### config.mk
export PLATFORM = ihp-sg13g2
export DESIGN_NAME = serial_word_collector
export DESIGN_NICKNAME = d
export VERILOG_FILES = /design/src/rtl/serial_pkg.sv /design/src/rtl/ser_word_hold.sv /design/src/rtl/serial_word_collector.sv
export SDC_FILE = /design/constraint.sdc
export NUM_CORES = 1
export LEC_CHECK = 0
export BUFFER_PORTS_ARGS = -buffer_cell sg13g2_buf_2
export CORE_ASPECT_RATIO = 1.1
export CORE_MARGIN = 25
export CORE_UTILIZATION = 40
export DETAILED_ROUTE_END_ITERATION = 10
export GPL_TIMING_DRIVEN = 0
export PLACE_DENSITY = 0.66
export RECOVER_POWER = 50
export SLEW_MARGIN = 20
export SYNTH_ARGS = -nofsm -noshare
export SYNTH_HDL_FRONTEND = slang
export SYNTH_SLANG_ARGS = --single-unit
### constraint.sdc
create_clock -name t_clk -period 1.2 [get_ports t_clk]
set_input_delay 0.06 -clock t_clk [delete_from_list [all_inputs] [get_ports t_clk]]
set_output_delay 0.06 -clock t_clk [all_outputs]
set_load 0.02 [all_outputs]
### src/rtl/serial_pkg.sv
// Shared types and helpers for the serial word collector.
package serial_pkg;

  localparam int unsigned DEFAULT_WIDTH = 8;
  localparam int unsigned MAX_WIDTH     = 64;

  typedef enum logic {IDLE, SHIFT} state_e;

  // True when word is the most negative two's-complement value of the given width.
  function automatic logic is_min_word(input logic [MAX_WIDTH-1:0] word,
                                       input int unsigned width);
    logic [MAX_WIDTH-1:0] min_val;
    min_val = MAX_WIDTH'(1) << (width - 1);
    return word == min_val;
  endfunction

endpackage

### src/rtl/ser_word_hold.sv
// Single-entry valid/ready holding register; drops new data and flags overrun when full.
module ser_word_hold #(
  parameter int unsigned Width = 9
) (
  input  logic             clk_i,
  input  logic             rst_i,
  input  logic             wr_en_i,
  input  logic [Width-1:0] wr_data_i,
  input  logic             ready_i,
  output logic [Width-1:0] data_o,
  output logic             valid_o,
  output logic             overrun_o
);

  logic [Width-1:0] data_q;
  logic             valid_q;
  logic             overrun_q;

  always_ff @(posedge clk_i) begin
    if (rst_i) begin
      data_q    <= '0;
      valid_q   <= 1'b0;
      overrun_q <= 1'b0;
    end else if (wr_en_i) begin
      // A word retiring on the same edge frees the slot for the new one.
      if (!valid_q || ready_i) begin
        data_q  <= wr_data_i;
        valid_q <= 1'b1;
      end else begin
        overrun_q <= 1'b1;
      end
    end else if (valid_q && ready_i) begin
      valid_q <= 1'b0;
    end
  end

  assign data_o    = data_q;
  assign valid_o   = valid_q;
  assign overrun_o = overrun_q;

endmodule

### src/rtl/serial_word_collector.sv
// Reassembles LSB-first serial words into parallel values with framing and overrun detection.
module serial_word_collector
  import serial_pkg::*;
#(
  parameter  int unsigned WIDTH = DEFAULT_WIDTH,
  localparam int unsigned CNT_W = $clog2(WIDTH + 1)
) (
  input  logic             t_clk,
  input  logic             r,
  input  logic             s_bit,
  input  logic             s_sof,
  input  logic             s_valid,
  output logic [WIDTH-1:0] out_word,
  output logic             out_min,
  output logic             out_valid,
  input  logic             out_ready,
  output logic             frame_err,
  output logic             overrun
);

  state_e           state_q;
  logic [CNT_W-1:0] cnt_q;
  logic [WIDTH-1:0] shreg_q;
  logic             frame_err_q;

  logic             last_bit;
  logic             complete;
  logic [WIDTH-1:0] done_word;
  logic             done_min;
  logic [WIDTH:0]   hold_data;

  assign last_bit = (cnt_q == CNT_W'(WIDTH - 1));
  assign complete = s_valid && (state_q == SHIFT) && !s_sof && last_bit;

  // The final bit bypasses the shift register so the word is offered on its own edge.
  always_comb begin
    done_word            = shreg_q;
    done_word[WIDTH-1]   = s_bit;
  end

  assign done_min = is_min_word(MAX_WIDTH'(done_word), WIDTH);

  always_ff @(posedge t_clk) begin
    if (r) begin
      state_q     <= IDLE;
      cnt_q       <= '0;
      shreg_q     <= '0;
      frame_err_q <= 1'b0;
    end else begin
      frame_err_q <= 1'b0;
      if (s_valid) begin
        case (state_q)
          IDLE: begin
            if (s_sof) begin
              shreg_q[0] <= s_bit;
              cnt_q      <= CNT_W'(1);
              state_q    <= SHIFT;
            end
          end
          SHIFT: begin
            if (s_sof) begin
              frame_err_q <= 1'b1;
              shreg_q[0]  <= s_bit;
              cnt_q       <= CNT_W'(1);
            end else if (last_bit) begin
              cnt_q   <= '0;
              state_q <= IDLE;
            end else begin
              for (int i = 0; i < WIDTH; i++) begin
                if (cnt_q == CNT_W'(i)) shreg_q[i] <= s_bit;
              end
              cnt_q <= cnt_q + CNT_W'(1);
            end
          end
          default: state_q <= IDLE;
        endcase
      end
    end
  end

  ser_word_hold #(
    .Width (WIDTH + 1)
  ) u_hold (
    .clk_i     (t_clk),
    .rst_i     (r),
    .wr_en_i   (complete),
    .wr_data_i ({done_min, done_word}),
    .ready_i   (out_ready),
    .data_o    (hold_data),
    .valid_o   (out_valid),
    .overrun_o (overrun)
  );

  assign out_word  = hold_data[WIDTH-1:0];
  assign out_min   = hold_data[WIDTH];
  assign frame_err = frame_err_q;

endmodule

Word level (Yosys, flattened, before mapping)
Index checks and enable logic that the tools add are counted.

word-level totals
  register bits = 24
  bits in latches = 0
  RAM bits = 0
  ROM bits = 0
  input port bits = 6
  output and inout bits = 12
  memories kept = 0

cells by class
  add/sub/neg operators = 1
  multipliers = 0
  divide/modulo/power cells = 0
  order comparisons = 0
  equal/unequal tests = 12
  shift operators = 0
  mux-type cells = 16
  bitwise logic cells = 5
  reductions and logical operators = 21

operator list
  kind                                                                      count
  5-bit AND reduction                                                       6
  4-bit by 3-bit equality test with 1-bit output (second input constant)    4
  4-bit 2-to-1 mux                                                          3
  1-bit 2-to-1 mux                                                          10
  4-bit by 2-bit equality test with 1-bit output (second input constant)    2
  8-bit equality test (second input constant)                               1
  4-bit one-hot mux with 2 select lines                                     1
  2-bit AND reduction                                                       4
  1-bit NOT                                                                 5
  4-bit by 1-bit adder with 4-bit output (second input constant)            1
  4-bit by 1-bit equality test with 1-bit output (second input constant)    1
  1-bit logical AND                                                         4
  4-bit zero test                                                           1
  1-bit one-hot mux with 2 select lines                                     2
  4-bit AND reduction                                                       1
  3-bit by 2-bit inequality test with 1-bit output (second input constant)  1
  3-bit inequality test (second input constant)                             1
  3-bit OR reduction                                                        1
  1-bit zero test                                                           2
  2-bit by 1-bit inequality test with 1-bit output (second input constant)  1
  2-bit inequality test (second input constant)                             1
  2-bit nonzero test                                                        1
  1-bit logical OR                                                          1

Longest topological paths before layout
Gate-level depths: netlist (run 1).

  depth after elaboration = 5
  depth in mapped cells = 6

By module
From an unflattened synthesis (run 1), not the netlist that was laid out.

second synthesis, totals
  cells, all modules = 125
  area, all modules = 2288.0 µm²

modules (own cells, without submodules)
  module                 instances  cells an instance  area each (µm²)  seq. area each (µm²)
  serial_word_collector  1          76                 1378.9           636.9
  ser_word_hold          1          49                 909.0            538.9

Worst setup path after synthesis (run 1)
OpenSTA, ideal clock, no wires.

  path type = register to register
  start point = reg state_q
  end point = reg u_hold.data_q[8] (netlist: u_hold.data_o[8])
  setup time = 0.127 ns
  arrival time = 0.811 ns
  setup slack = 0.262 ns
  cell stages (with the launch flop) = 6
  path buffers = 1
  clock period less this slack = 0.938 ns
  cells stage by stage = dfrbpq_1 > nand3b_1 > buf_4 > nor4_2 > nand4_1 > o21ai_1

on the way
  word-level cells in the longest chain between the ends = 4

ends and longest elaborated chain
  item                             line                         text
  start: declaration               serial_word_collector.sv:21  state_e state_q;
  start signal: assignment         serial_word_collector.sv:45  state_q <= IDLE;
  start signal: assignment         serial_word_collector.sv:57  state_q <= SHIFT;
  start signal: assignment         serial_word_collector.sv:67  state_q <= IDLE;
  1-bit logical AND (3 in series)  serial_word_collector.sv:33  assign complete = s_valid && (state_q == SHIFT) && !s_sof && last_bit;
  2-bit AND reduction (no line)    n/a
  end signal: assignment           ser_word_hold.sv:27          data_q <= wr_data_i;
  end: declaration                 ser_word_hold.sv:15          logic [Width-1:0] data_q;

Every way passes these cells.
A chain may end at the register's enable or synchronous reset.

Worst setup path after layout (run 1)
  start point = reg state_q
  end point = reg u_hold.data_q[0] (netlist: u_hold.data_o[0])

The elaborated chain is that of the path after synthesis.

==> impl_metrics.toml, run 1 <==
[critical_path]
reg2regPathDepth = 8
slowest_delay_ns = 0.23
crit_family = "simple AND/OR/NAND/NOR gates"
critPathBufInv = 4
crit_arrival_ns = 1.19
required_ns = 1.27
cp-end-kind = "register"
path_depth = 8
setup.worst_path.class = "reg2reg"
critPathMaxFanout = 8
slowest_stage = "or4_1"
crit_chain = "nand3b_1, buf_4, buf_4, or4_1, buf_4, buf_4, nand2_1, a21oi_1"
start_kind = "register"
crit_top_cell = "buf_4"

[synth]
synth.distinct_cells = 27
synth-seq-cells = 24
synthCells = 122
syn_area_sq_um = 2100
avgSynthCellArea_sq_um = 17.2
synth_top_area_frac = 0.560
ys_warn_count = 1
seq_area_frac_synth = 0.560
synth.largest_area_cell = "dfrbpq_1"
synth.area.top_cells = "dfrbpq_1 56%, nand2_1 7.3%, o21ai_1 5.6%"

[timing]
max_slew_margin = 0.892
drv_slew = 0
clock_skew_ns = 0.00313
drv_fanout = 0
rsz0062_at_grt = "false"
fin_crit_sh = 0.936
min_period_ns = 1.12
setup_viol = 0
setup_tns_ns = 0
worst_slew_pin_slew_ns = 0.271
hold_violations = 0
fmax_mhz = 890

[power]
p_leak_uw = 0.155
pwr-share-seq = 0.743
clkPwrFrac = 0.218
switching_share = 0.142
internal-power_uw = 1260
ir_worst_vdd_uv = 4640
p_comb_frac = 0.039
switchingPower_uw = 209
p_per_area_nw_per_um2 = 575

[global_route]
grt_max_degree = 9
antenna_found_initial = 0
grt.overflow.total = 0
grt_pass1_wl_mm = 5.32
grt_pass1_vias = 874
grt_use_total = 0.0325

[routing]
drtIter0Drc = 61
vias = 900
via_per_inst = 5.11
remaining_drc_errors = 0
metal4_wirelength_um = 15
wl_per_cell_um = 19.3
routed_wirelength_mm = 3.40
detail-route-antenna-nets = 0
wl_metal3_mm = 1.40
dr.pass1.iters = 4
wl_metal2_mm = 1.98

[placed_design]
dp_hpwl_mm = 2.72
routabilityCongestion = 0.490
portBuffers = 17
dp.cells = 167

[floorplanning]
die_h_um = 126
dieArea_sq_um = 15000
start_util = 0.426
core_sq_um = 4930
rows = 19
nWellTaps = 0
die_w_um = 119
io_pins = 18

[finish]
fin_nets = 184
num_antenna_cells = 0
area_growth_pct = 21.9
drive_gt1_frac = 0.119
final_cells = 176

[clocking]
cts_tree = "done"
h-tree-depth = 2
clock-sinks = 24
clkTransAtPathRegs_ns = 0.04
clk_latency_ns = 0.19
clockBufferDepth = 2
root_buffer = "buf_4"
cts_buffers = 5

[hold_path]
hold_class = "in2reg"
min_path_cells = 3

[status]
status = "finished, final reports clean"

[flow_run]
maxCapViolCount = 0
==> registers in the layout, indices dropped and copies added (netlist names) <==
register / cells
cnt_q: 4
frame_err: 1
shreg_q: 7
state_q: 1
u_hold.data_o: 9
u_hold.overrun_o: 1
u_hold.valid_o: 1
==> power by group through the flow <==
stage | Clock, uW | Combinational, uW | Sequential (uW)
CTS | 332 | 54.7 | 1090
global placement | 0 | 50.3 | 1110
finish | 321 | 57.5 | 1090
global route | 368 | 64.1 | 1090
detailed placement | 0 | 53.6 | 1110
floorplan | 0 | 34.6 | 1110
==> cell families (layout without fill, tap and decap cells) <==
logic type | Yosys count | in the layout | share of synthesized area
mux | 4 | 4 | 0.0345
simple gates | 59 | 59 | 0.254
other cells | 1 | 24 | 0.00345
buf+inv | 10 | 41 | 0.0415
compound gates | 24 | 24 | 0.107
flops | 24 | 24 | 0.560
==> metal layers <==
layer   vias to the layer above  global-route usage  share of wire
Metal5                        -                   0              0
Metal3                        6              0.0522           0.41
Metal1                      529                   -              -
Metal2                      365              0.0809           0.58
Metal4                        0                   0         0.0044
==> Yosys cell counts <==
| cell type | number |
|---|---|
| nand2_2 | 1 |
| nor2b_1 | 5 |
| or4_1 | 1 |
| a21o_1 | 1 |
| or3_1 | 1 |
| nand2b_1 | 1 |
| nand3_1 | 4 |
| nand2b_2 | 1 |
| dfrbpq_1 | 24 |
| nand4_1 | 1 |
| nand2_1 | 21 |
| nor3_1 | 5 |
| buf_2 | 1 |
| a21oi_1 | 8 |
| or2_1 | 1 |
| a22oi_1 | 2 |
| nand3b_1 | 2 |
| o21ai_1 | 13 |
| inv_1 | 5 |
| and3_1 | 1 |
| buf_4 | 3 |
| nor2_1 | 8 |
| tiehi | 1 |
| nor4_2 | 1 |
| buf_1 | 1 |
| mux2_1 | 4 |
| nor4_1 | 5 |
==> per-stage QoR <==
step / hold WS (ns) / area (sq um) / total power [uW] / util / setup slack, ns
after floorplan: 0.131 / 2270 / 1140 / - / 0.262
after global placement: 0.243 / 2420 / 1160 / 0.491 / 0.162
after detailed placement: 0.249 / 2460 / 1160 / 0.499 / -0.117
after CTS: 0.0414 / 2560 / 1480 / 0.519 / 0.00473
after global routing: 0.0498 / 2560 / 1520 / 0.520 / 0.00687
final: 0.0539 / 2560 / 1470 / 0.520 / 0.0770
==> worst register-to-register path, stage delays in order, from the launching register on <==
cell and delay (ns):
dfrbpq_2 0.21, nand3b_1 0.10, buf_4 0.10, buf_4 0.09
or4_1 0.23, buf_4 0.09, buf_4 0.09, nand2_1 0.04
a21oi_1 0.06
==> what timing repair did <==
action | in CTS | in global routing
hold buffers | 0 | 0
resized for setup | 5 | 2
setup buffers | 2 | 2
setup endpoints to repair | 6 | 6
pin swaps | 1 | 1
==> worst paths after layout <==
check / from / endpoint / slack [ns]
hold reg to reg: cnt_q[3] / cnt_q[3] / 0.28
setup / recovery: state_q / u_hold.data_o[0] / 0.08
hold / removal: s_bit / u_hold.data_o[7] / 0.05
setup reg to reg: state_q / u_hold.data_o[0] / 0.08
==> layout make-up <==
type / instances / area (sq um)
Sequential cell: 24 / 1180
Tie cell: 24 / 174
Multi-Input combinational cell: 87 / 831
Fill cell: 301 / 2370
Buffer: 5 / 59.9
Timing Repair Buffer: 26 / 220
Clock buffer: 5 / 72.6
Inverter: 5 / 27.2
==> placed cells by master (no fill, tap or decap) <==
| master | instances |
|---|---|
| tiehi | 24 |
| dfrbpq_1 | 23 |
| nand2_1 | 21 |
| buf_1 | 19 |
| o21ai_1 | 13 |
| buf_4 | 11 |
| a21oi_1 | 8 |
| nor2_1 | 8 |
| buf_2 | 6 |
| inv_1 | 5 |
| nor4_1 | 5 |
| nor2b_1 | 5 |
| nor3_1 | 5 |
| mux2_1 | 4 |
| nand3_1 | 4 |
| nand3b_1 | 2 |
| a22oi_1 | 2 |
| and3_1 | 1 |
| a21o_1 | 1 |
| or2_1 | 1 |
| nand2_2 | 1 |
| nand2b_2 | 1 |
| or4_1 | 1 |
| nor4_2 | 1 |
| or3_1 | 1 |
| nand4_1 | 1 |
| nand2b_1 | 1 |
| dfrbpq_2 | 1 |
No activity file was read; power rests on OpenSTA's default activity.
==> run 2: changes to the inputs <==
--- a/config.mk
+++ b/config.mk
@@ -5,13 +5,14 @@
 export SDC_FILE = /design/constraint.sdc
 export NUM_CORES = 1
 export LEC_CHECK = 0
+export ABC_AREA = 1
 export BUFFER_PORTS_ARGS = -buffer_cell sg13g2_buf_2
 export CORE_ASPECT_RATIO = 1.1
 export CORE_MARGIN = 25
-export CORE_UTILIZATION = 40
+export CORE_UTILIZATION = 45
 export DETAILED_ROUTE_END_ITERATION = 10
 export GPL_TIMING_DRIVEN = 0
-export PLACE_DENSITY = 0.66
+export PLACE_DENSITY = 0.72
 export RECOVER_POWER = 50
 export SLEW_MARGIN = 20
 export SYNTH_ARGS = -nofsm -noshare
==> impl_metrics.toml, run 2 <==
[placed_design]
dpl_cell_area_sq_um = 2600
dp.cells = 206
dp_hpwl_mm = 3.12
portBuffers = 17
place_ws_ns = -0.00157
routabilityCongestion = 0.497

[timing]
fin_crit_sh = 0.902
rsz0062_at_grt = "false"
fmax_mhz = 924
setup_viol = 0
hold_violations = 0
clock_skew_ns = 0.00376
min_period_ns = 1.08
drv_slew = 0
setup_tns_ns = 0
setup_slack_ns = 0.118
worst_slew_pin_slew_ns = 0.178
drv_fanout = 0
max_slew_margin = 0.929
hold-worst-slack_ns = 0.0382

[routing]
dr.pass1.iters = 4
drtIter0Drc = 132
vias = 1143
via_per_inst = 5.42
detail-route-antenna-nets = 0
routed_wirelength_mm = 3.87
remaining_drc_errors = 0
wl_per_cell_um = 18.3

[finish]
area_growth_pct = 19.6
fin_nets = 219
num_antenna_cells = 0
largest_register_ffs = 9
layout_commonest_cell = "nor2_1"
drive_gt1_frac = 0.0948
fillCellCount = 284
final_cells = 211
mostFrequentLayoutCells = "37 x nor2_1, 34 x nand2_1, 24 x dfrbpq_1, 24 x tiehi"
fin_area_sq_um = 2670

[hold_path]
min_path_cells = 2
min_from = "r"
hold_class = "in2reg"
whs_endpoint = "u_hold.valid_o"

[floorplanning]
nWellTaps = 0
die_h_um = 124
rows = 19
core_sq_um = 4760
io_pins = 18
start_util = 0.469
die_w_um = 117
dieArea_sq_um = 14500

[clocking]
clkTransAtPathRegs_ns = 0.05
cts_tree = "done"
h-tree-depth = 2
cts_setup_buffers = 0
clk_latency_ns = 0.20
clock-sinks = 24
root_buffer = "buf_4"
cts_buffers = 5
clockBufferDepth = 2

[critical_path]
critPathMaxFanout = 8
required_ns = 1.28
setup.worst_path.class = "reg2reg"
crit_chain = "nand2_2, nor2_2, buf_4, buf_2, buf_2, nand4_1, nand2_1, nor2_1"
crit_top_cell = "buf_2"
critPathBufInv = 3
reg2reg_slack_ns = 0.12
reg2reg_from = "state_q"
crit_family = "simple AND/OR/NAND/NOR gates"
cp-end-kind = "register"
reg2regPathDepth = 8
r2r-end = "u_hold.data_o[1]"
crit_arrival_ns = 1.16
start_kind = "register"
slowest_delay_ns = 0.21
slowest_stage = "dfrbpq_1"

[synth]
synthCells = 159
ys.flop_type = "dfrbpq_1"
synth-seq-cells = 24
yosysMostFrequentCell = "nor2_1"
synth.area.top_cells = "dfrbpq_1 53%, nor2_1 12%, nand2_1 11%"
avgSynthCellArea_sq_um = 14.0
synthTopCellsByCount = "38 x nor2_1, 34 x nand2_1, 24 x dfrbpq_1"
synth_top_area_frac = 0.527
synth.largest_area_cell = "dfrbpq_1"
synth.distinct_cells = 18
seq_area_frac_synth = 0.527
syn_area_sq_um = 2230
ys_warn_count = 1

[status]
status = "finished, final reports clean"

[global_route]
antenna_found_initial = 0
grt_use_total = 0.0399
grt_max_degree = 9
grt.overflow.total = 0
grt_pass1_vias = 1113
grt_pass1_wl_mm = 6.40

[power]
p_leak_uw = 0.137
ir_worst_vdd_uv = 6020
p_per_area_nw_per_um2 = 557

[flow_run]
maxCapViolCount = 0
## run 2: cell types whose count changed in the layout (fill, tap and decap cells not counted), moves of 7 or more
cell	before	now
nand2_1	21	34
o21ai_1	13	1
inv_1	5	18
nor2_1	8	37
nand3_1	4	11
nand4_1	1	9
## run 2: routing by layer
layer,wire [um],part of all wire,track usage
Metal3,1480,0.38,0.0540
Metal4,171,0.044,0
Metal2,2220,0.57,0.113
Metal5,0,0,0
## run 2: cell type report
type,instances,area [sq um],share of cell area
plain buffers,4,32.7,0.0122
multi-input cells,112,922,0.345
tie cells,24,174,0.0653
flip-flops and latches,24,1180,0.441
clock buffers,5,72.6,0.0272
repair buffers,24,194,0.0727
inverters,18,98.0,0.0367
## run 2: cell families (layout without fill, tap and decap cells)
logic type	Yosys count	in the layout	synth area share
AND/OR/NAND/NOR	104	104	0.376
other	1	24	0.00325
buffers and inverters	22	51	0.0585
AO/OA/AOI/OAI	7	7	0.0285
flip-flops	24	24	0.527
XOR/XNOR	1	1	0.00650
## run 2: worst reg2reg max path, stage by stage, from the launching register on
cell and delay [ns]:
dfrbpq_1 0.21, nand2_2 0.09, nor2_2 0.10, buf_4 0.14
buf_2 0.09, buf_2 0.12, nand4_1 0.13, nand2_1 0.06
nor2_1 0.03
## run 2: stage by stage
| step | power [uW] | util |
|---|---|---|
| after floorplan | 1150 | - |
| after global placement | 1170 | 0.537 |
| after detailed placement | 1180 | 0.547 |
| after CTS | 1500 | 0.563 |
| after global routing | 1540 | 0.561 |
| final | 1490 | 0.561 |
## run 2: what timing repair did
action | in CTS | in global routing
hold buffers | 0 | 0
setup endpoints to repair | 2 | 10
cloned | 0 | 0
resized for setup | 1 | 5
## run 2: how the worst max path moves through the flow
stage	start	endpoint	depth (start not counted)
after global placement	cnt_q[1]	u_hold.data_o[8]	6
after global routing	state_q	u_hold.data_o[7]	8
after detailed placement	state_q	u_hold.data_o[1]	8
after floorplan	cnt_q[1]	u_hold.data_o[8]	6
after CTS	state_q	u_hold.data_o[1]	8
final	state_q	u_hold.data_o[1]	8
## run 2: report_power, final
part | switching, uW | total, uW | internal [uW]
sequential | 4.22 | 1100 | 1090
combinational | 45.3 | 67.7 | 22.5
clock | 169 | 323 | 154
